`config.mk`:
```
export PLATFORM = asap7
export DESIGN_NAME = paint_brush_sequencer_flat
export DESIGN_NICKNAME = d
export VERILOG_FILES = /design/src/rtl/paint_brush_sequencer_if.sv /design/src/rtl/paint_brush_sequencer.sv /design/src/flat_wrapper.sv
export SDC_FILE = /design/constraint.sdc
export NUM_CORES = 1
export LEC_CHECK = 0
export BUFFER_PORTS_ARGS = -buffer_cell BUFx2_ASAP7_75t_R
export CAP_MARGIN = 20
export CORE_ASPECT_RATIO = 0.6
export CORE_MARGIN = 0.5
export CORE_UTILIZATION = 60
export CORNER = BC
export CTS_CLUSTER_DIAMETER = 50
export CTS_CLUSTER_SIZE = 8
export DETAILED_ROUTE_END_ITERATION = 6
export PLACE_DENSITY_LB_ADDON = 0.3
export SLEW_MARGIN = 20
export SYNTH_ARGS = -nofsm -noshare
export SYNTH_HDL_FRONTEND = slang
export SYNTH_SLANG_ARGS = --single-unit
```
`constraint.sdc`:
```
# times in ps, capacitances in fF
create_clock -name Clock -period 520 [get_ports Clock]
set_input_delay 130 -clock Clock [delete_from_list [all_inputs] [get_ports Clock]]
set_output_delay 130 -clock Clock [all_outputs]
set_load 2 [all_outputs]
```
`src/rtl/paint_brush_sequencer_if.sv`:
```
// paint_brush_sequencer_if
// Bundles the request side (controller -> sequencer) and the pixel side
// (sequencer -> VGA adapter) of the paint brush sequencer.
//   go, clear_req              stamp / full-screen clear requests
//   x_in, y_in                 brush top-left corner
//   colour_in, size_sel, mode  paint colour, brush side select, erase select
//   x_out, y_out, colour_out   pixel to write
//   plot                       VGA write enable
//   busy, done                 burst in progress / one-cycle completion pulse
// Modports: master = request source / pixel sink, slave = the sequencer.
interface paint_brush_sequencer_if #(
    parameter int X_W      = 8,
    parameter int Y_W      = 7,
    parameter int COLOUR_W = 3
);
    logic                go;
    logic                clear_req;
    logic [X_W-1:0]      x_in;
    logic [Y_W-1:0]      y_in;
    logic [COLOUR_W-1:0] colour_in;
    logic [1:0]          size_sel;
    logic                mode;
    logic [X_W-1:0]      x_out;
    logic [Y_W-1:0]      y_out;
    logic [COLOUR_W-1:0] colour_out;
    logic                plot;
    logic                busy;
    logic                done;

    modport master (
        output go, clear_req, x_in, y_in, colour_in, size_sel, mode,
        input  x_out, y_out, colour_out, plot, busy, done
    );

    modport slave (
        input  go, clear_req, x_in, y_in, colour_in, size_sel, mode,
        output x_out, y_out, colour_out, plot, busy, done
    );
endinterface

```
`src/rtl/paint_brush_sequencer.sv`:
```
// paint_brush_sequencer
// Turns a brush-stamp request into a raster burst of single-pixel VGA writes
// covering an N x N square (N = 1, 2, 4, 8), one pixel per clock, and runs a
// full-screen clear in background colour. All outputs are registered; the
// accepting edge already registers the first pixel.
// Ports:
//   Clock  system clock, rising-edge
//   Reset  asynchronous, active-high; aborts any burst without a done pulse
//   bus    paint_brush_sequencer_if.slave (requests in, pixel writes out)
// Build option:
//   PAINT_BRUSH_ROUND_EN  when defined, brushes of side >= 4 skip their four
//                         corner pixels (plot=0) for a rounded stamp.
//
// state | meaning
// ------+---------------------------------------------
// IDLE  | waiting for go / clear_req
// DRAW  | stamping the brush square, one pixel per cycle
// CLEAR | writing every screen pixel with BG_COLOUR
// FIN   | one cycle, done=1; requests accepted as in IDLE
module paint_brush_sequencer #(
    parameter int                  SCREEN_W  = 160,
    parameter int                  SCREEN_H  = 120,
    parameter int                  X_W       = 8,
    parameter int                  Y_W       = 7,
    parameter int                  COLOUR_W  = 3,
    parameter logic [COLOUR_W-1:0] BG_COLOUR = '0
) (
    input  logic                    Clock,
    input  logic                    Reset,
    paint_brush_sequencer_if.slave  bus
);

`ifdef PAINT_BRUSH_ROUND_EN
    localparam bit ROUND_EN = 1'b1;
`else
    localparam bit ROUND_EN = 1'b0;
`endif

    localparam logic [X_W:0]   X_LIM  = (X_W+1)'(SCREEN_W);
    localparam logic [Y_W:0]   Y_LIM  = (Y_W+1)'(SCREEN_H);
    localparam logic [X_W-1:0] X_LAST = X_W'(SCREEN_W - 1);
    localparam logic [Y_W-1:0] Y_LAST = Y_W'(SCREEN_H - 1);

    typedef enum logic [1:0] {IDLE, DRAW, CLEAR, FIN} state_t;

    state_t         state;
    logic [X_W-1:0] x0;
    logic [Y_W-1:0] y0;
    logic [2:0]     nm1;   // brush side minus one
    logic [2:0]     dx;
    logic [2:0]     dy;
    logic [X_W-1:0] cx;
    logic [Y_W-1:0] cy;

    logic           draw_last;
    logic [2:0]     nx_dx;
    logic [2:0]     nx_dy;
    logic [X_W:0]   nx_xs;
    logic [Y_W:0]   nx_ys;
    logic [2:0]     acc_nm1;
    logic           clr_last;
    logic [X_W-1:0] nx_cx;
    logic [Y_W-1:0] nx_cy;

    function automatic logic [2:0] side_m1(input logic [1:0] s);
        case (s)
            2'b00:   return 3'd0;
            2'b01:   return 3'd1;
            2'b10:   return 3'd3;
            default: return 3'd7;
        endcase
    endfunction

    // Coordinates arrive one bit wider than the screen bus so a pixel past
    // the right/bottom edge is suppressed instead of wrapping to the left/top.
    function automatic logic pixel_on(input logic [X_W:0] xs, input logic [Y_W:0] ys,
                                      input logic [2:0] ddx, input logic [2:0] ddy,
                                      input logic [2:0] m1);
        logic corner;
        corner = ROUND_EN && (m1 >= 3'd3) &&
                 ((ddx == 3'd0) || (ddx == m1)) && ((ddy == 3'd0) || (ddy == m1));
        return (xs < X_LIM) && (ys < Y_LIM) && !corner;
    endfunction

    always_comb begin
        draw_last = (dx == nm1) && (dy == nm1);
        nx_dx     = (dx == nm1) ? 3'd0 : dx + 3'd1;
        nx_dy     = (dx == nm1) ? dy + 3'd1 : dy;
        nx_xs     = {1'b0, x0} + (X_W+1)'(nx_dx);
        nx_ys     = {1'b0, y0} + (Y_W+1)'(nx_dy);
        acc_nm1   = side_m1(bus.size_sel);
        clr_last  = (cx == X_LAST) && (cy == Y_LAST);
        nx_cx     = (cx == X_LAST) ? '0 : cx + 1'b1;
        nx_cy     = (cx == X_LAST) ? cy + 1'b1 : cy;
    end

    always_ff @(posedge Clock or posedge Reset) begin
        if (Reset) begin
            state          <= IDLE;
            x0             <= '0;
            y0             <= '0;
            nm1            <= '0;
            dx             <= '0;
            dy             <= '0;
            cx             <= '0;
            cy             <= '0;
            bus.x_out      <= '0;
            bus.y_out      <= '0;
            bus.colour_out <= '0;
            bus.plot       <= 1'b0;
            bus.busy       <= 1'b0;
            bus.done       <= 1'b0;
        end else begin
            case (state)
                IDLE, FIN: begin
                    bus.done <= 1'b0;
                    if (bus.clear_req) begin
                        state          <= CLEAR;
                        cx             <= '0;
                        cy             <= '0;
                        bus.x_out      <= '0;
                        bus.y_out      <= '0;
                        bus.colour_out <= BG_COLOUR;
                        bus.plot       <= 1'b1;
                        bus.busy       <= 1'b1;
                    end else if (bus.go) begin
                        state          <= DRAW;
                        x0             <= bus.x_in;
                        y0             <= bus.y_in;
                        nm1            <= acc_nm1;
                        dx             <= '0;
                        dy             <= '0;
                        bus.x_out      <= bus.x_in;
                        bus.y_out      <= bus.y_in;
                        bus.colour_out <= bus.mode ? BG_COLOUR : bus.colour_in;
                        bus.plot       <= pixel_on({1'b0, bus.x_in}, {1'b0, bus.y_in},
                                                   3'd0, 3'd0, acc_nm1);
                        bus.busy       <= 1'b1;
                    end else begin
                        state    <= IDLE;
                        bus.plot <= 1'b0;
                        bus.busy <= 1'b0;
                    end
                end
                DRAW: begin
                    if (draw_last) begin
                        state    <= FIN;
                        bus.plot <= 1'b0;
                        bus.busy <= 1'b0;
                        bus.done <= 1'b1;
                    end else begin
                        dx        <= nx_dx;
                        dy        <= nx_dy;
                        bus.x_out <= nx_xs[X_W-1:0];
                        bus.y_out <= nx_ys[Y_W-1:0];
                        bus.plot  <= pixel_on(nx_xs, nx_ys, nx_dx, nx_dy, nm1);
                    end
                end
                CLEAR: begin
                    if (clr_last) begin
                        state    <= FIN;
                        bus.plot <= 1'b0;
                        bus.busy <= 1'b0;
                        bus.done <= 1'b1;
                    end else begin
                        cx        <= nx_cx;
                        cy        <= nx_cy;
                        bus.x_out <= nx_cx;
                        bus.y_out <= nx_cy;
                    end
                end
                default: begin
                    state    <= IDLE;
                    bus.plot <= 1'b0;
                    bus.busy <= 1'b0;
                    bus.done <= 1'b0;
                end
            endcase
        end
    end

endmodule

```
`src/flat_wrapper.sv`:
```
// flat-port wrapper written by rule: the top's interface ports become plain ports
module paint_brush_sequencer_flat 
#(
    parameter int                  SCREEN_W  = 160,
    parameter int                  SCREEN_H  = 120,
    parameter int                  X_W       = 8,
    parameter int                  Y_W       = 7,
    parameter int                  COLOUR_W  = 3,
    parameter logic [COLOUR_W-1:0] BG_COLOUR = '0
)
  (Clock, Reset, bus_go, bus_clear_req, bus_x_in, bus_y_in, bus_colour_in, bus_size_sel, bus_mode, bus_x_out, bus_y_out, bus_colour_out, bus_plot, bus_busy, bus_done);
  paint_brush_sequencer_if #(.X_W(X_W), .Y_W(Y_W), .COLOUR_W(COLOUR_W)) bus_i ();
  input  logic Clock;
  input  logic Reset;
  input wire logic [$bits(bus_i.go)-1:0] bus_go;
  input wire logic [$bits(bus_i.clear_req)-1:0] bus_clear_req;
  input wire logic [$bits(bus_i.x_in)-1:0] bus_x_in;
  input wire logic [$bits(bus_i.y_in)-1:0] bus_y_in;
  input wire logic [$bits(bus_i.colour_in)-1:0] bus_colour_in;
  input wire logic [$bits(bus_i.size_sel)-1:0] bus_size_sel;
  input wire logic [$bits(bus_i.mode)-1:0] bus_mode;
  output wire logic [$bits(bus_i.x_out)-1:0] bus_x_out;
  output wire logic [$bits(bus_i.y_out)-1:0] bus_y_out;
  output wire logic [$bits(bus_i.colour_out)-1:0] bus_colour_out;
  output wire logic [$bits(bus_i.plot)-1:0] bus_plot;
  output wire logic [$bits(bus_i.busy)-1:0] bus_busy;
  output wire logic [$bits(bus_i.done)-1:0] bus_done;
  assign bus_i.go = bus_go;
  assign bus_i.clear_req = bus_clear_req;
  assign bus_i.x_in = bus_x_in;
  assign bus_i.y_in = bus_y_in;
  assign bus_i.colour_in = bus_colour_in;
  assign bus_i.size_sel = bus_size_sel;
  assign bus_i.mode = bus_mode;
  assign bus_x_out = bus_i.x_out;
  assign bus_y_out = bus_i.y_out;
  assign bus_colour_out = bus_i.colour_out;
  assign bus_plot = bus_i.plot;
  assign bus_busy = bus_i.busy;
  assign bus_done = bus_i.done;
  paint_brush_sequencer #(.SCREEN_W(SCREEN_W), .SCREEN_H(SCREEN_H), .X_W(X_W), .Y_W(Y_W), .COLOUR_W(COLOUR_W), .BG_COLOUR(BG_COLOUR)) u_core (.Clock(Clock), .Reset(Reset), .bus(bus_i));
endmodule
```
# == Word level (Yosys, flattened, before mapping) ==
# Cells that the tools add are included.
# classes
n_addsub,6
order_cmp,4
n_eq_ne,17
n_mux,45
n_bitwise,1
reduce_logical,16
# op_table
op,n
8-bit two-way mux,6
7-bit two-way mux,6
3-bit two-way mux,9
8-bit case mux with 3 select lines,1
7-bit case mux with 3 select lines,1
8-bit case mux with 2 select lines,1
7-bit case mux with 2 select lines,1
3-bit case mux with 2 select lines,2
1-bit two-way mux,10
"2-bit != test, second input constant",5
8-bit by 3-bit adder with 9-bit output,1
"9-bit by 8-bit < comparator with 1-bit output, second input constant",1
1-bit case mux with 3 select lines,3
3-bit case mux with 3 select lines,1
3-bit AND reduction,3
7-bit by 3-bit adder with 8-bit output,1
"8-bit by 1-bit adder with 8-bit output, second input constant",1
"8-bit == test, second input constant",1
"8-bit by 7-bit < comparator with 1-bit output, second input constant",1
"8-bit < comparator, second input constant",1
"7-bit by 1-bit adder with 7-bit output, second input constant",1
"7-bit == test, second input constant",1
"7-bit < comparator, second input constant",1
"3-bit by 1-bit adder with 3-bit output, second input constant",2
14 further kinds,28
# totals
register_bits,62
input_bits,25
output_inout_bits,21
elab_cells,103

# == Depth between registers and ports, before layout ==
# Gate-level depths: netlist of the first run.
# depth
word_depth,7
ltp_mapped,11
mapped_depth_nobuf,9

# == Worst setup path before layout of the first run ==
# No wires, ideal clock.
# synth_path
path_kind,in2reg
start,input port bus_clear_req
end,register u_core.bus.x_out[1] (netlist name)
setup_time_ps,14.7
arrival_time_ps,267.3
t_required_ps,505.3
setup_slack_ps,238.0
stages,8
n_path_buf,2
cell_sequence,BUFx2 INVx1 AND3x1 AO221x1 BUFx3 AO221x1 AO21x1 OA21x2
# synth_via
elab_chain_cells,2
word_cells_on_any_way,4
classes_between,1 x eq/ne; 2 x mux; 1 x reduce/logical
# synth_lines
element,line,rtl
start: declaration,flat_wrapper.sv:16,input wire logic [$bits(bus_i.clear_req)-1:0] bus_clear_req;
3-bit != test (no source line) or 8-bit two-way mux (tied branches),--,
3-bit AND reduction (no source line) or 8-bit case mux with 3 select lines (tied branches),--,
# Several ways; a longest one is shown, not always the timed one.
# A chain may end at the register's enable or synchronous reset.

# == Worst setup path in the final report of the first run ==
# layout_path
start,register u_core.cx[0]
end,register u_core.cy[0]
# layout_via
elab_chain_cells,4
word_cells_on_any_way,7
classes_between,2 x eq/ne; 3 x mux; 2 x reduce/logical
# layout_lines
element,line,rtl
start: declaration,paint_brush_sequencer.sv:52,logic [X_W-1:0] cx;
start signal: assignment,paint_brush_sequencer.sv:166,cx <= nx_cx;
8-bit == test *,"paint_brush_sequencer.sv:92, paint_brush_sequencer.sv:94",
7-bit two-way mux or 1-bit logical AND (tied branches),"paint_brush_sequencer.sv:94, paint_brush_sequencer.sv:92",
7-bit two-way mux or 2-bit != test (tied branches),--,
7-bit case mux with 2 select lines or 3-bit AND reduction (tied branches),--,
end signal: assignment,paint_brush_sequencer.sv:167,cy <= nx_cy;
end: declaration,paint_brush_sequencer.sv:53,logic [Y_W-1:0] cy;
# Mark *: on every way between the ends. The rest lies on a longest branch, timed or not. The select of a mux whose other input is x is not followed.

==> results.env, run 1 <==
WL_PER_CELL_MICRONS=2.06
SYNTH.LARGEST_AREA_CELL='DFFASRHQNx1_ASAP7_75t_R'
GLOBAL_ROUTE.OVERFLOW_TOTAL=0
WORSTHOLDSTART='u_core.bus.colour_out[2]'
REPORT.FINAL.SETUP_VIOL=0
FINAL-MAX-SLEW-VIOLATION-COUNT=0
VIAS=4501
FF2FF_PATH_DEPTH=8
IR_DROP_mV=2.98
FINAL_PERIOD_MINUS_WORST_SETUP_SLACK_PS=348
GRT_FIRST_PASS_WIRELENGTH_MICRONS=1910
WORST_EP_REQUIRED_TIME_PS=552
CRITPATHLAUNCH='u_core.cx[0]'
PATH_CLASS='flop to flop'
YS_TOP_CELLS_BY_AREA='DFFASRHQNx1_ASAP7_75t_R, OA21x2_ASAP7_75t_R, AO21x1_ASAP7_75t_R, INVx1_ASAP7_75t_R, OAI21x1_ASAP7_75t_R'
CRIT_FANOUT=12
LAYOUT.CELLS.NON_FILLER=592
SYNTH_TOP_AREA_SHARE_PCT=39.1
CAP_VIOLATIONS=0
FINALCRITPERIODSHARE_PCT=67.0
SYNTH-WARNING-COUNT=1
ASYNC_SET_OR_RESET_REGISTER_RATIO_AFTER_SYNTHESIS_PCT=100
CTS_TREE='built'
STATUS='complete, no violations'
WORSTSETUPSTARTPOINTTYPE='flop'
NUMBER_OF_FILLER_CELLS_PLACED_IN_THE_LAYOUT=516
DIE_W_MICRONS=13.9
CTS.REPORTEDPATHS.CLKPINSLEW_PS=16
CLK_ROOT_BUFFER_CELL='BUFx4_ASAP7_75t_R'
FINALSETUPTNS_PS=0
DPL.HPWL_MICRONS=915
INITIAL_CORE_UTIL_PCT=61.9
CLK-INSERTION-DELAY-LATE_PS=46
SYNTH.AVG_CELL_AREA_SQ_UM=0.136
CTS_POST_SETUP_BUFFERS_INSERTED=0
CRITPATHARRIVALTIME_PS=381
SYNTH_SEQUENTIAL_AREA_RATIO_PCT=39.1
DPL_WORST_SLACK_PS=146
POST_SYNTH_INSTANCE_AREA_SQ_UM=60.1
REG2REG_START='u_core.cx[0]'
PLACEMENT_ROWS=28
IOS=46
MIN-DELAY-PATH-CLASS='flop to flop'
FINALCOREUTILIZATION_PCT=69.6
LEAKAGE_nW=35.3
FINAL_NET_COUNT=557
DRT-VIAS-PER-INSTANCE=7.60
CLKSINKCOUNT=62
POST_CTS_HOLD_BUFFER_COUNT=0
CTS_MAX_LEVEL=3
FIRST_GLOBAL_VIAS=3964
POWER.DENSITY_nW_PER_UM2=12000
ROUTE.M4.WL_MICRONS=169
TIMING_WORST_SLEW_PIN_VALUE_PS=221
NUMBER_OF_CLOCK_BUFFERS_INSERTED_BY_TRITONCTS=9
POST_SYNTHESIS_CELL_TYPE_COUNT=39
SYNTHESIS.INSTANCES=442
HOLDWS_PS=38.6
DESIGN.DIE.AREA_SQ_UM=122
FINALWORSTSETUPSLACK_PS=172
PORT-BUFFER-COUNT=45
WHS_PATH_DEPTH=1
DETAIL_ROUTE.ITER0.VIOLATIONS=113
WIRELENGTH_M2_MICRONS=452
DRC=0
PIN_COUNT_OF_THE_BIGGEST_NET_ENTERING_GLOBAL_ROUTING=63
MAX_FREQ_MHz=2870
FIRST_PASS_ITERS=4
GRT_USE_TOTAL_PCT=12.4
CP-END-KIND='flop'
YS_SEQ_ELEMENTS=62
SLEW_HEADROOM_PCT=31.0
SETUP_REPAIR_AFTER_GLOBAL_ROUTING_MISSED_ITS_MARGIN='false'
DETAILROUTE.WIRELENGTH.M3_MICRONS=580
ANT_NETS=0
GP_CONGESTION=0.586
WORST_CLOCK_SKEW_PS=3.02
CTS.PATH.MAX_BUFFERS=2
TIMING.FINAL.HOLD_VIOLATIONS=0
DIE_HEIGHT_MICRONS=8.75
CORE_AREA_SQ_UM=97.2
ROUTE.FINAL.WIRE_LENGTH_MICRONS=1220
ANTENNADIODECOUNT=0
FINAL_LAYOUT_SIZE_SUFFIX_GT1_SHARE_PCT=34.0
LAYOUT-AREA-OVERHEAD-VS-SYNTH_PCT=12.5
POST_CTS.RESIZED_INSTANCES=0
SYNTHFLOPTYPE='DFFASRHQNx1_ASAP7_75t_R'
PLACEDCELLCOUNT=576
## synthesized netlist by cell type (7+ instances only)
| cell type | count |
|---|---|
| BUFx3_ASAP7_75t_R | 10 |
| AO21x1_ASAP7_75t_R | 39 |
| OR2x2_ASAP7_75t_R | 11 |
| XNOR2x2_ASAP7_75t_R | 14 |
| BUFx2_ASAP7_75t_R | 17 |
| OR3x1_ASAP7_75t_R | 25 |
| AND2x2_ASAP7_75t_R | 17 |
| AO32x1_ASAP7_75t_R | 9 |
| OA21x2_ASAP7_75t_R | 40 |
| OAI21x1_ASAP7_75t_R | 22 |
| INVx1_ASAP7_75t_R | 62 |
| XOR2x2_ASAP7_75t_R | 12 |
| OR4x1_ASAP7_75t_R | 7 |
| DFFASRHQNx1_ASAP7_75t_R | 62 |
| AND3x1_ASAP7_75t_R | 10 |
| NOR2x1_ASAP7_75t_R | 17 |
| NAND2x1_ASAP7_75t_R | 15 |
## critical path: stages (launching register included)
cell	delay, ps
DFFASRHQNx1_ASAP7_75t_R	62
OR5x1_ASAP7_75t_R	46
OR3x1_ASAP7_75t_R	42
OR3x1_ASAP7_75t_R	38
AND2x2_ASAP7_75t_R	23
AO21x1_ASAP7_75t_R	45
INVx1_ASAP7_75t_R	39
AO21x1_ASAP7_75t_R	18
OA21x2_ASAP7_75t_R	15
## power by group
| group | total (mW) | switching (mW) | internal (mW) |
|---|---|---|---|
| sequential | 0.291 | 0.0628 | 0.228 |
| clock | 0.168 | 0.0655 | 0.102 |
| combinational | 0.350 | 0.155 | 0.195 |
| total | 0.808 | 0.284 | 0.525 |
## kinds of logic (layout without fill, tap and decap cells)
| family | after synthesis | after routing | synth area share, % |
|---|---|---|---|
| flip-flops | 62 | 62 | 39.1 |
| adder cells (fa/ha/maj) | 2 | 2 | 0.558 |
| XOR/XNOR | 26 | 26 | 6.94 |
| AO/OA/AOI/OAI | 143 | 143 | 26.8 |
| other | 1 | 62 | 0.0728 |
| AND/OR/NAND/NOR | 118 | 118 | 18.3 |
| buffers and inverters | 90 | 123 | 8.27 |
## placed cells by master, fill, tap and decap left out, types with 2 or more instances in the layout
| cell | netlist | routed |
|---|---|---|
| AND2x2_ASAP7_75t_R | 17 | 17 |
| AND3x1_ASAP7_75t_R | 10 | 10 |
| AND4x1_ASAP7_75t_R | 3 | 3 |
| AO21x1_ASAP7_75t_R | 39 | 39 |
| AO221x1_ASAP7_75t_R | 6 | 6 |
| AO222x2_ASAP7_75t_R | 4 | 4 |
| AO31x2_ASAP7_75t_R | 2 | 2 |
| AO32x1_ASAP7_75t_R | 9 | 9 |
| AOI21x1_ASAP7_75t_R | 3 | 3 |
| AOI22x1_ASAP7_75t_R | 4 | 4 |
| BUFx12_ASAP7_75t_R | 0 | 2 |
| BUFx2_ASAP7_75t_R | 17 | 45 |
| BUFx4_ASAP7_75t_R | 0 | 9 |
| BUFx8_ASAP7_75t_R | 0 | 4 |
| DFFASRHQNx1_ASAP7_75t_R | 62 | 62 |
| INVx1_ASAP7_75t_R | 62 | 61 |
| NAND2x1_ASAP7_75t_R | 15 | 15 |
| NAND3x1_ASAP7_75t_R | 2 | 2 |
| NOR2x1_ASAP7_75t_R | 17 | 17 |
| OA211x2_ASAP7_75t_R | 6 | 6 |
| OA21x2_ASAP7_75t_R | 40 | 40 |
| OA22x2_ASAP7_75t_R | 5 | 5 |
| OAI21x1_ASAP7_75t_R | 22 | 22 |
| OR2x2_ASAP7_75t_R | 11 | 11 |
| OR3x1_ASAP7_75t_R | 25 | 25 |
| OR3x2_ASAP7_75t_R | 3 | 3 |
| OR4x1_ASAP7_75t_R | 7 | 7 |
| OR5x1_ASAP7_75t_R | 4 | 4 |
| TIEHIx1_ASAP7_75t_R | 1 | 62 |
| XNOR2x2_ASAP7_75t_R | 14 | 14 |
| XOR2x2_ASAP7_75t_R | 12 | 12 |
## flip-flops by register name, indices dropped and copies added (netlist names)
| signal | flops |
|---|---|
| u_core.bus.x_out | 8 |
| u_core.cx | 8 |
| u_core.x0 | 8 |
| u_core.bus.y_out | 7 |
| u_core.cy | 7 |
| u_core.y0 | 7 |
| u_core.bus.colour_out | 3 |
| u_core.dx | 3 |
| u_core.dy | 3 |
| u_core.nm1 | 3 |
| u_core.state | 2 |
| u_core.bus.busy | 1 |
| u_core.bus.done | 1 |
| u_core.bus.plot | 1 |
## routing by layer
metal  part of all wire, %  GRT usage, %  vias to the layer above
M1                       -             -                     1637
M2                      37          31.4                     2467
M3                      48          23.8                      362
M4                      14          3.65                       35
M5                     1.5          2.14                        0
M6                       0             0                        0
M7                       0             0                        -
## path summary, 6_finish.rpt
check	endpoint	slack [ps]
worst max-delay path	u_core.cy[0]	172
worst min-delay path	u_core.bus.colour_out[2]	39
worst max register to register	u_core.cy[0]	172
worst min register to register	u_core.bus.colour_out[2]	39
max in group asynchronous	u_core.x0[7]	346
min in group asynchronous	u_core.cy[4]	123
## final cells by class
class / instances / area [sq um] / area share, %
Multi-Input combinational cell: 289 / 31.6 / 46.7
Sequential cell: 62 / 23.5 / 34.8
Timing Repair Buffer: 45 / 3.28 / 4.85
Inverter: 62 / 2.73 / 4.03
Tie cell: 62 / 2.71 / 4.01
Clock buffer: 15 / 2.08 / 3.08
Tap cell: 56 / 1.63 / 2.42
Clock inverter: 1 / 0.0729 / 0.108
## stage by stage
step / total power [mW] / area [sq um]
3_3_place_gp: 0.635 / 65.4
2_1_floorplan: 0.591 / 62.8
5_1_grt: 0.829 / 67.6
4_1_cts: 0.806 / 67.6
3_5_place_dp: 0.642 / 65.4
6_report: 0.808 / 67.6
(Power assumes the default switching activity.)
==> run 2: changes to the inputs <==
CORE_UTILIZATION = 54   (was 60)
clock period = 280 ps   (was 520 ps; I/O delays follow)
==> run 2 against run 1 <==
Effect of this change:
- count of clock-buffer cells in the layout decreased by 1
- critical path depth increased by 1
- first-iteration DRC count increased by 25%
- combinational power increased by 100%
- critical path type unchanged
==> results.env, run 2 (synthesis gave the netlist of run 1 again) <==
STATUS='complete, no violations'
PATH_BUF_INV=0  # -1
TOTAL_POWER_mW=1.50  # +86%
SLOWEST_STAGE='DFFASRHQNx1_ASAP7_75t_R'
PLACEMENT_ROWS=30  # +7.1%
FINALSETUPTNS_PS=0  # unchanged
PATH_CLASS='flop to flop'
ANT_NETS=0  # unchanged
WORST_EP_REQUIRED_TIME_PS=322  # -230 ps
LAYOUT.CELLS.NON_FILLER=621  # +4.9%
FINALCRITPERIODSHARE_PCT=97.6  # +31 points
PLACEMENT.CELL_AREA_SQ_UM=67.9  # +3.7%
PLACEDCELLCOUNT=605  # +5.0%
CRIT_PATH_FREQUENT_CELL='XOR2x2_ASAP7_75t_R'
CRIT_FANOUT=5  # -7
TIMING.FINAL.HOLD_VIOLATIONS=0  # unchanged
DIE_W_MICRONS=14.6  # +5.0%
DIE_HEIGHT_MICRONS=9.17  # +4.8%
FIRST_PASS_ITERS=4  # unchanged
POWER.DENSITY_nW_PER_UM2=21500  # +80%
POST_CTS_HOLD_BUFFER_COUNT=0  # unchanged
POST_CTS.RESIZED_INSTANCES=0  # unchanged
DESIGN.DIE.AREA_SQ_UM=134  # +10%
SLEW_HEADROOM_PCT=76.1  # +45 points
VIAS=4574  # +1.6%
WL_PER_CELL_MICRONS=2.07  # +0.34%
LAYOUT-AREA-OVERHEAD-VS-SYNTH_PCT=16.0
CRITICAL_PATH.MAX_STAGE_DELAY_PS=45  # -16 ps
ANTENNADIODECOUNT=0  # unchanged
PIN_COUNT_OF_THE_BIGGEST_NET_ENTERING_GLOBAL_ROUTING=41  # -35%
MIN-DELAY-PATH-CLASS='primary input to flop'
FINAL_PERIOD_MINUS_WORST_SETUP_SLACK_PS=273  # -75.0 ps
SETUP_REPAIR_AFTER_GLOBAL_ROUTING_MISSED_ITS_MARGIN='false'
GP_CONGESTION=0.558  # -4.7%
CTS_MAX_LEVEL=3  # unchanged
TIMING_WORST_SLEW_PIN_VALUE_PS=76.5  # -144 ps
DPL.HPWL_MICRONS=996  # +8.9%
CRITICAL_PATH_CELL_LIST='XOR2x2, OR3x1, XOR2x2, AND2x2, FAx1, XOR2x2, XNOR2x2, AO222x2, OA21x2'
REPORT.FINAL.SETUP_VIOL=0  # unchanged
CAP_VIOLATIONS=0  # unchanged
GLOBAL_ROUTE.OVERFLOW_TOTAL=0  # unchanged
CRITPATHARRIVALTIME_PS=316  # -65 ps
NUMBER_OF_CLOCK_BUFFERS_INSERTED_BY_TRITONCTS=9  # unchanged
HOLDWS_PS=38.2  # -0.402 ps
DRC=0  # unchanged
FINAL_NET_COUNT=582  # +4.5%
IOS=46  # unchanged
PORT-BUFFER-COUNT=45  # unchanged
MAX_FREQ_MHz=3660  # +27%
LAYOUT.CELLS.MOST_COMMON_LIST='DFFASRHQNx1_ASAP7_75t_R, TIEHIx1_ASAP7_75t_R, INVx1_ASAP7_75t_R, BUFx2_ASAP7_75t_R, OA21x2_ASAP7_75t_R'
LARGESTREGISTERS='u_core.bus.x_out: 8 flops, u_core.cx: 8 flops, u_core.x0: 8 flops'
INITIAL_CORE_UTIL_PCT=54.8  # -7.1 points
CLKSINKCOUNT=62  # unchanged
CLK_ROOT_BUFFER_CELL='BUFx4_ASAP7_75t_R'
LEAKAGE_nW=37.9  # +7.5%
CTS_POST_SETUP_BUFFERS_INSERTED=0  # unchanged
CORE_AREA_SQ_UM=110  # +13%
CTS.PATH.MAX_BUFFERS=2  # unchanged
CP-END-KIND='flop'
DRT-VIAS-PER-INSTANCE=7.37  # -3.1%
IR_DROP_mV=4.55  # +53%
GRT_USE_TOTAL_PCT=12.2  # -0.30 points
WORSTSETUPSTARTPOINTTYPE='flop'
ROUTE.FINAL.WIRE_LENGTH_MICRONS=1280  # +5.3%
FINALWORSTSETUPSLACK_PS=6.60  # -165 ps
CLK-INSERTION-DELAY-LATE_PS=46  # about the same
DESIGN_AREA_SQ_UM=69.7  # +3.1%
CPLARGESTDELAYFAMILY='XOR/XNOR gates'
WORST_CLOCK_SKEW_PS=2.86  # -0.156 ps
DETAIL_ROUTE.ITER0.VIOLATIONS=141  # +25%
CTS.REPORTEDPATHS.CLKPINSLEW_PS=16  # about the same
CTS_TREE='built'
GRT_FIRST_PASS_WIRELENGTH_MICRONS=2040  # +7.0%
FINAL-MAX-SLEW-VIOLATION-COUNT=0  # unchanged
FINAL_LAYOUT_SIZE_SUFFIX_GT1_SHARE_PCT=36.9  # +2.9 points
DPL_WORST_SLACK_PS=9.96  # -136 ps
FINALCOREUTILIZATION_PCT=63.5  # -6.1 points
FIRST_GLOBAL_VIAS=4099  # +3.4%
==> run 2: cell types whose count changed in the layout (fill, tap and decap cells not counted), sizes merged <==
| cell | before | now |
|---|---|---|
| INV | 63 | 64 |
| BUF | 60 | 84 |
==> run 2: cell type report <==
| class | instances | area [sq um] |
|---|---|---|
| clock buffers | 14 | 1.71 |
| clock inverters | 2 | 0.146 |
| fillers | 599 | 40.1 |
| inverters | 62 | 2.73 |
| multi-input cells | 289 | 31.6 |
| flip-flops and latches | 62 | 23.5 |
| well taps | 60 | 1.75 |
| tie cells | 62 | 2.71 |
| repair buffers | 70 | 5.58 |
==> run 2: per-layer routing <==
| layer | share of wire, % | wire length [microns] | track usage [%] | up-vias |
|---|---|---|---|---|
| M1 | - | - | - | 1686 |
| M2 | 37 | 480 | 31.9 | 2485 |
| M3 | 46 | 588 | 22.0 | 364 |
| M4 | 15 | 190 | 3.38 | 39 |
| M5 | 1.8 | 23 | 2.60 | 0 |
| M6 | 0 | 0 | 0 | 0 |
| M7 | 0 | 0 | 0 | - |
==> run 2: path summary, 6_finish.rpt <==
kind,start,end,slack [ps],cells past startpoint
worst max-delay path,u_core.nm1[2],u_core.bus.y_out[2],7,9
worst min-delay path,bus_x_in[2],u_core.x0[2],38,2
worst max register to register,u_core.nm1[2],u_core.bus.y_out[2],7,9
worst min register to register,u_core.bus.colour_out[2],u_core.bus.colour_out[2],38,1
max in group asynchronous,Reset,u_core.bus.plot,181,3
min in group asynchronous,Reset,u_core.cy[4],39,2
==> run 2: power breakdown <==
group	switching, mW	total, mW	internal, mW
clock	0.124	0.277	0.153
combinational	0.325	0.712	0.387
sequential	0.0891	0.511	0.422
total	0.538	1.50	0.962
==> run 3: changes to the inputs <==
CORE_UTILIZATION = 25   (was 54)
GPL_TIMING_DRIVEN = 0   (was default)
==> run 3 against run 2 <==
Effect of this change:
- first-iteration DRC count decreased by 5.7%
- global-route usage decreased by 5.1 points
- die area grew 100%
- final area is 4.0% higher
- critical endpoint unchanged
- sequential share of layout area fell by 1.3 points
- highest routed layer unchanged
- count of clock-buffer cells in the layout increased by 1
- combinational power is 8.1% higher
- worst hold slack got worse by 1.0 ps
==> results.env, run 3 (synthesis gave the netlist of run 1 again) <==
DRT-VIAS-PER-INSTANCE=7.07  # -4.1%
IOS=46  # unchanged
R2R-END='u_core.bus.y_out[2]'
CORE_AREA_SQ_UM=237  # +120%
PATH_BUF_INV=1  # +1
CTS_MAX_LEVEL=3  # unchanged
HOLDWS_PS=37.2  # -1.00 ps
PLACEMENT_ROWS=44  # +47%
LAYOUT.CELLS.MOST_COMMON_LIST='BUFx2_ASAP7_75t_R, DFFASRHQNx1_ASAP7_75t_R, TIEHIx1_ASAP7_75t_R, INVx1_ASAP7_75t_R, OA21x2_ASAP7_75t_R'
FIRST_PASS_ITERS=4  # unchanged
HIGHEST_LAYER='M5'
POST_CTS_HOLD_BUFFER_COUNT=0  # unchanged
CRITPATHLAUNCH='u_core.nm1[1]'
CLK_ROOT_BUFFER_CELL='BUFx4_ASAP7_75t_R'
GRT_USE_TOTAL_PCT=7.10  # -5.1 points
WIRELENGTH_M2_MICRONS=735  # +53%
SETUP_REPAIR_AFTER_GLOBAL_ROUTING_MISSED_ITS_MARGIN='true'
INITIAL_CORE_UTIL_PCT=25.4  # -29 points
PIN_COUNT_OF_THE_BIGGEST_NET_ENTERING_GLOBAL_ROUTING=26  # -37%
LARGESTREGISTERS='u_core.bus.x_out: 8 flops, u_core.cx: 8 flops, u_core.x0: 8 flops'
FINALCOREUTILIZATION_PCT=30.6  # -33 points
CTS.PATH.MAX_BUFFERS=2  # unchanged
CRITICAL_PATH.MAX_STAGE_DELAY_PS=43  # -2 ps
PORT-BUFFER-COUNT=43  # -4.4%
FINAL_COMMON_CELL='BUFx2_ASAP7_75t_R'
ANTENNADIODECOUNT=0  # unchanged
REG2REG_START='u_core.nm1[1]'
CRIT_PATH_FREQUENT_CELL='XOR2x2_ASAP7_75t_R'
MAX_FREQ_MHz=3630  # -0.73%
DETAILROUTE.WIRELENGTH.M3_MICRONS=603  # +2.6%
TOTAL_POWER_mW=1.53  # +1.9%
WORST_CLOCK_SKEW_PS=3.19  # +0.323 ps
GP_CONGESTION=0.571  # +2.2%
DRC=0  # unchanged
WORST_EP_REQUIRED_TIME_PS=323  # about the same
CAP_VIOLATIONS=0  # unchanged
REPORT.FINAL.SETUP_VIOL=0  # unchanged
IR_DROP_mV=3.46  # -24%
DPL.HPWL_MICRONS=1200  # +20%
DESIGN.DIE.AREA_SQ_UM=273  # +100%
WL_PER_CELL_MICRONS=2.30  # +11%
R2R_SETUP_SLACK_PS=5  # -2 ps
DETAIL_ROUTE.ITER0.VIOLATIONS=133  # -5.7%
DIE_HEIGHT_MICRONS=13.0  # +42%
ROUTE.M4.WL_MICRONS=175  # -7.9%
TIMING.FINAL.HOLD_VIOLATIONS=0  # unchanged
DIE_W_MICRONS=21.0  # +44%
CRIT_FANOUT=5  # unchanged
FIRST_GLOBAL_VIAS=4236  # +3.3%
SLOWEST_STAGE='DFFASRHQNx1_ASAP7_75t_R'
FF2FF_PATH_DEPTH=10  # +1
FINALCRITPERIODSHARE_PCT=98.4  # +0.72 points
ROUTE.FINAL.WIRE_LENGTH_MICRONS=1530  # +19%
SLEW_HEADROOM_PCT=70.1  # -6.1 points
WORSTSETUPSTARTPOINTTYPE='flop'
GLOBAL_ROUTE.OVERFLOW_TOTAL=0  # unchanged
STATUS='complete, no violations'
POWER.DENSITY_nW_PER_UM2=21100  # -2.0%
LAYOUT-AREA-OVERHEAD-VS-SYNTH_PCT=20.6
PATH_CLASS='flop to flop'
TIMING_WORST_SLEW_PIN_VALUE_PS=95.8  # +19.4 ps
CTS.REPORTEDPATHS.CLKPINSLEW_PS=15  # about the same
FINALSETUPTNS_PS=0  # unchanged
CPLARGESTDELAYFAMILY='XOR/XNOR gates'
FINAL_NET_COUNT=601  # +3.3%
MIN-DELAY-PATH-CLASS='primary input to asynchronous set/reset pin'
FINAL_LAYOUT_SIZE_SUFFIX_GT1_SHARE_PCT=39.2  # +2.3 points
ANT_NETS=0  # unchanged
FINAL-MAX-SLEW-VIOLATION-COUNT=0  # unchanged
CLKSINKCOUNT=62  # unchanged
CP-END-KIND='flop'
GRT_FIRST_PASS_WIRELENGTH_MICRONS=2330  # +14%
CLK-INSERTION-DELAY-LATE_PS=47  # about the same
CTS_TREE='built'
LEAKAGE_nW=40.0  # +5.7%
CRITPATHARRIVALTIME_PS=319  # +3 ps
FINAL_PERIOD_MINUS_WORST_SETUP_SLACK_PS=275  # +2.00 ps
VIAS=4713  # +3.0%
NUMBER_OF_CLOCK_BUFFERS_INSERTED_BY_TRITONCTS=9  # unchanged
CRITICAL_PATH_CELL_LIST='BUFx6f, XOR2x2, OR3x2, XOR2x2, AND2x4, FAx1, XOR2x2, XNOR2x2, AO222x2, OA21x2'
run 3: cell count changes in the layout (fill, tap and decap cells not counted), sizes merged:
| cell | previous run | this run |
|---|---|---|
| BUF | 84 | 104 |
| INV | 64 | 62 |
run 3: routing by layer:
| layer | track usage, % | vias to the layer above |
|---|---|---|
| M7 | 0 | - |
| M6 | 0 | 0 |
| M5 | 0.939 | 0 |
| M4 | 2.71 | 21 |
| M3 | 11.3 | 301 |
| M2 | 20.0 | 2668 |
| M1 | - | 1723 |
run 3: worst max-delay path by stage:
stage / cells after the start / to / slack, ps
finish: 10 / u_core.bus.y_out[2] / 5
global route: 10 / u_core.bus.y_out[2] / -3
CTS: 10 / u_core.bus.y_out[2] / 1
detailed placement: 9 / u_core.cy[0] / -17
global placement: 9 / u_core.cy[0] / -16
floorplan: 9 / u_core.bus.y_out[2] / 5
run 3: power by group:
group	internal, mW	switching (mW)	total, mW
Sequential	0.422	0.0713	0.494
Clock	0.146	0.119	0.265
Combinational	0.415	0.355	0.770
run 3: through the flow:
stage               setup slack, ps  instances  cell area [sq um]
floorplan                      4.76        503               62.8
global route                  -2.79        667               72.5
CTS                            1.03        662               71.9
global placement              -15.9        634               68.5
detailed placement            -17.2        636               69.1
finish                         4.60        667               72.5
run 3: timing repair:
action / 4_1_cts / 5_1_grt
resized for setup: 4 / 3
setup buffers: 11 / 5
setup endpoints to repair: 28 / 12
pin swaps: 3 / 5
run 3: cell type report:
type / instances / area, sq um
Tie cell: 62 / 2.71
Inverter: 62 / 2.74
Buffer: 28 / 2.46
Timing Repair Buffer: 61 / 5.12
Sequential cell: 62 / 23.5
Tap cell: 88 / 2.57
Fill cell: 1142 / 164
Clock buffer: 15 / 1.72
Multi-Input combinational cell: 289 / 31.7
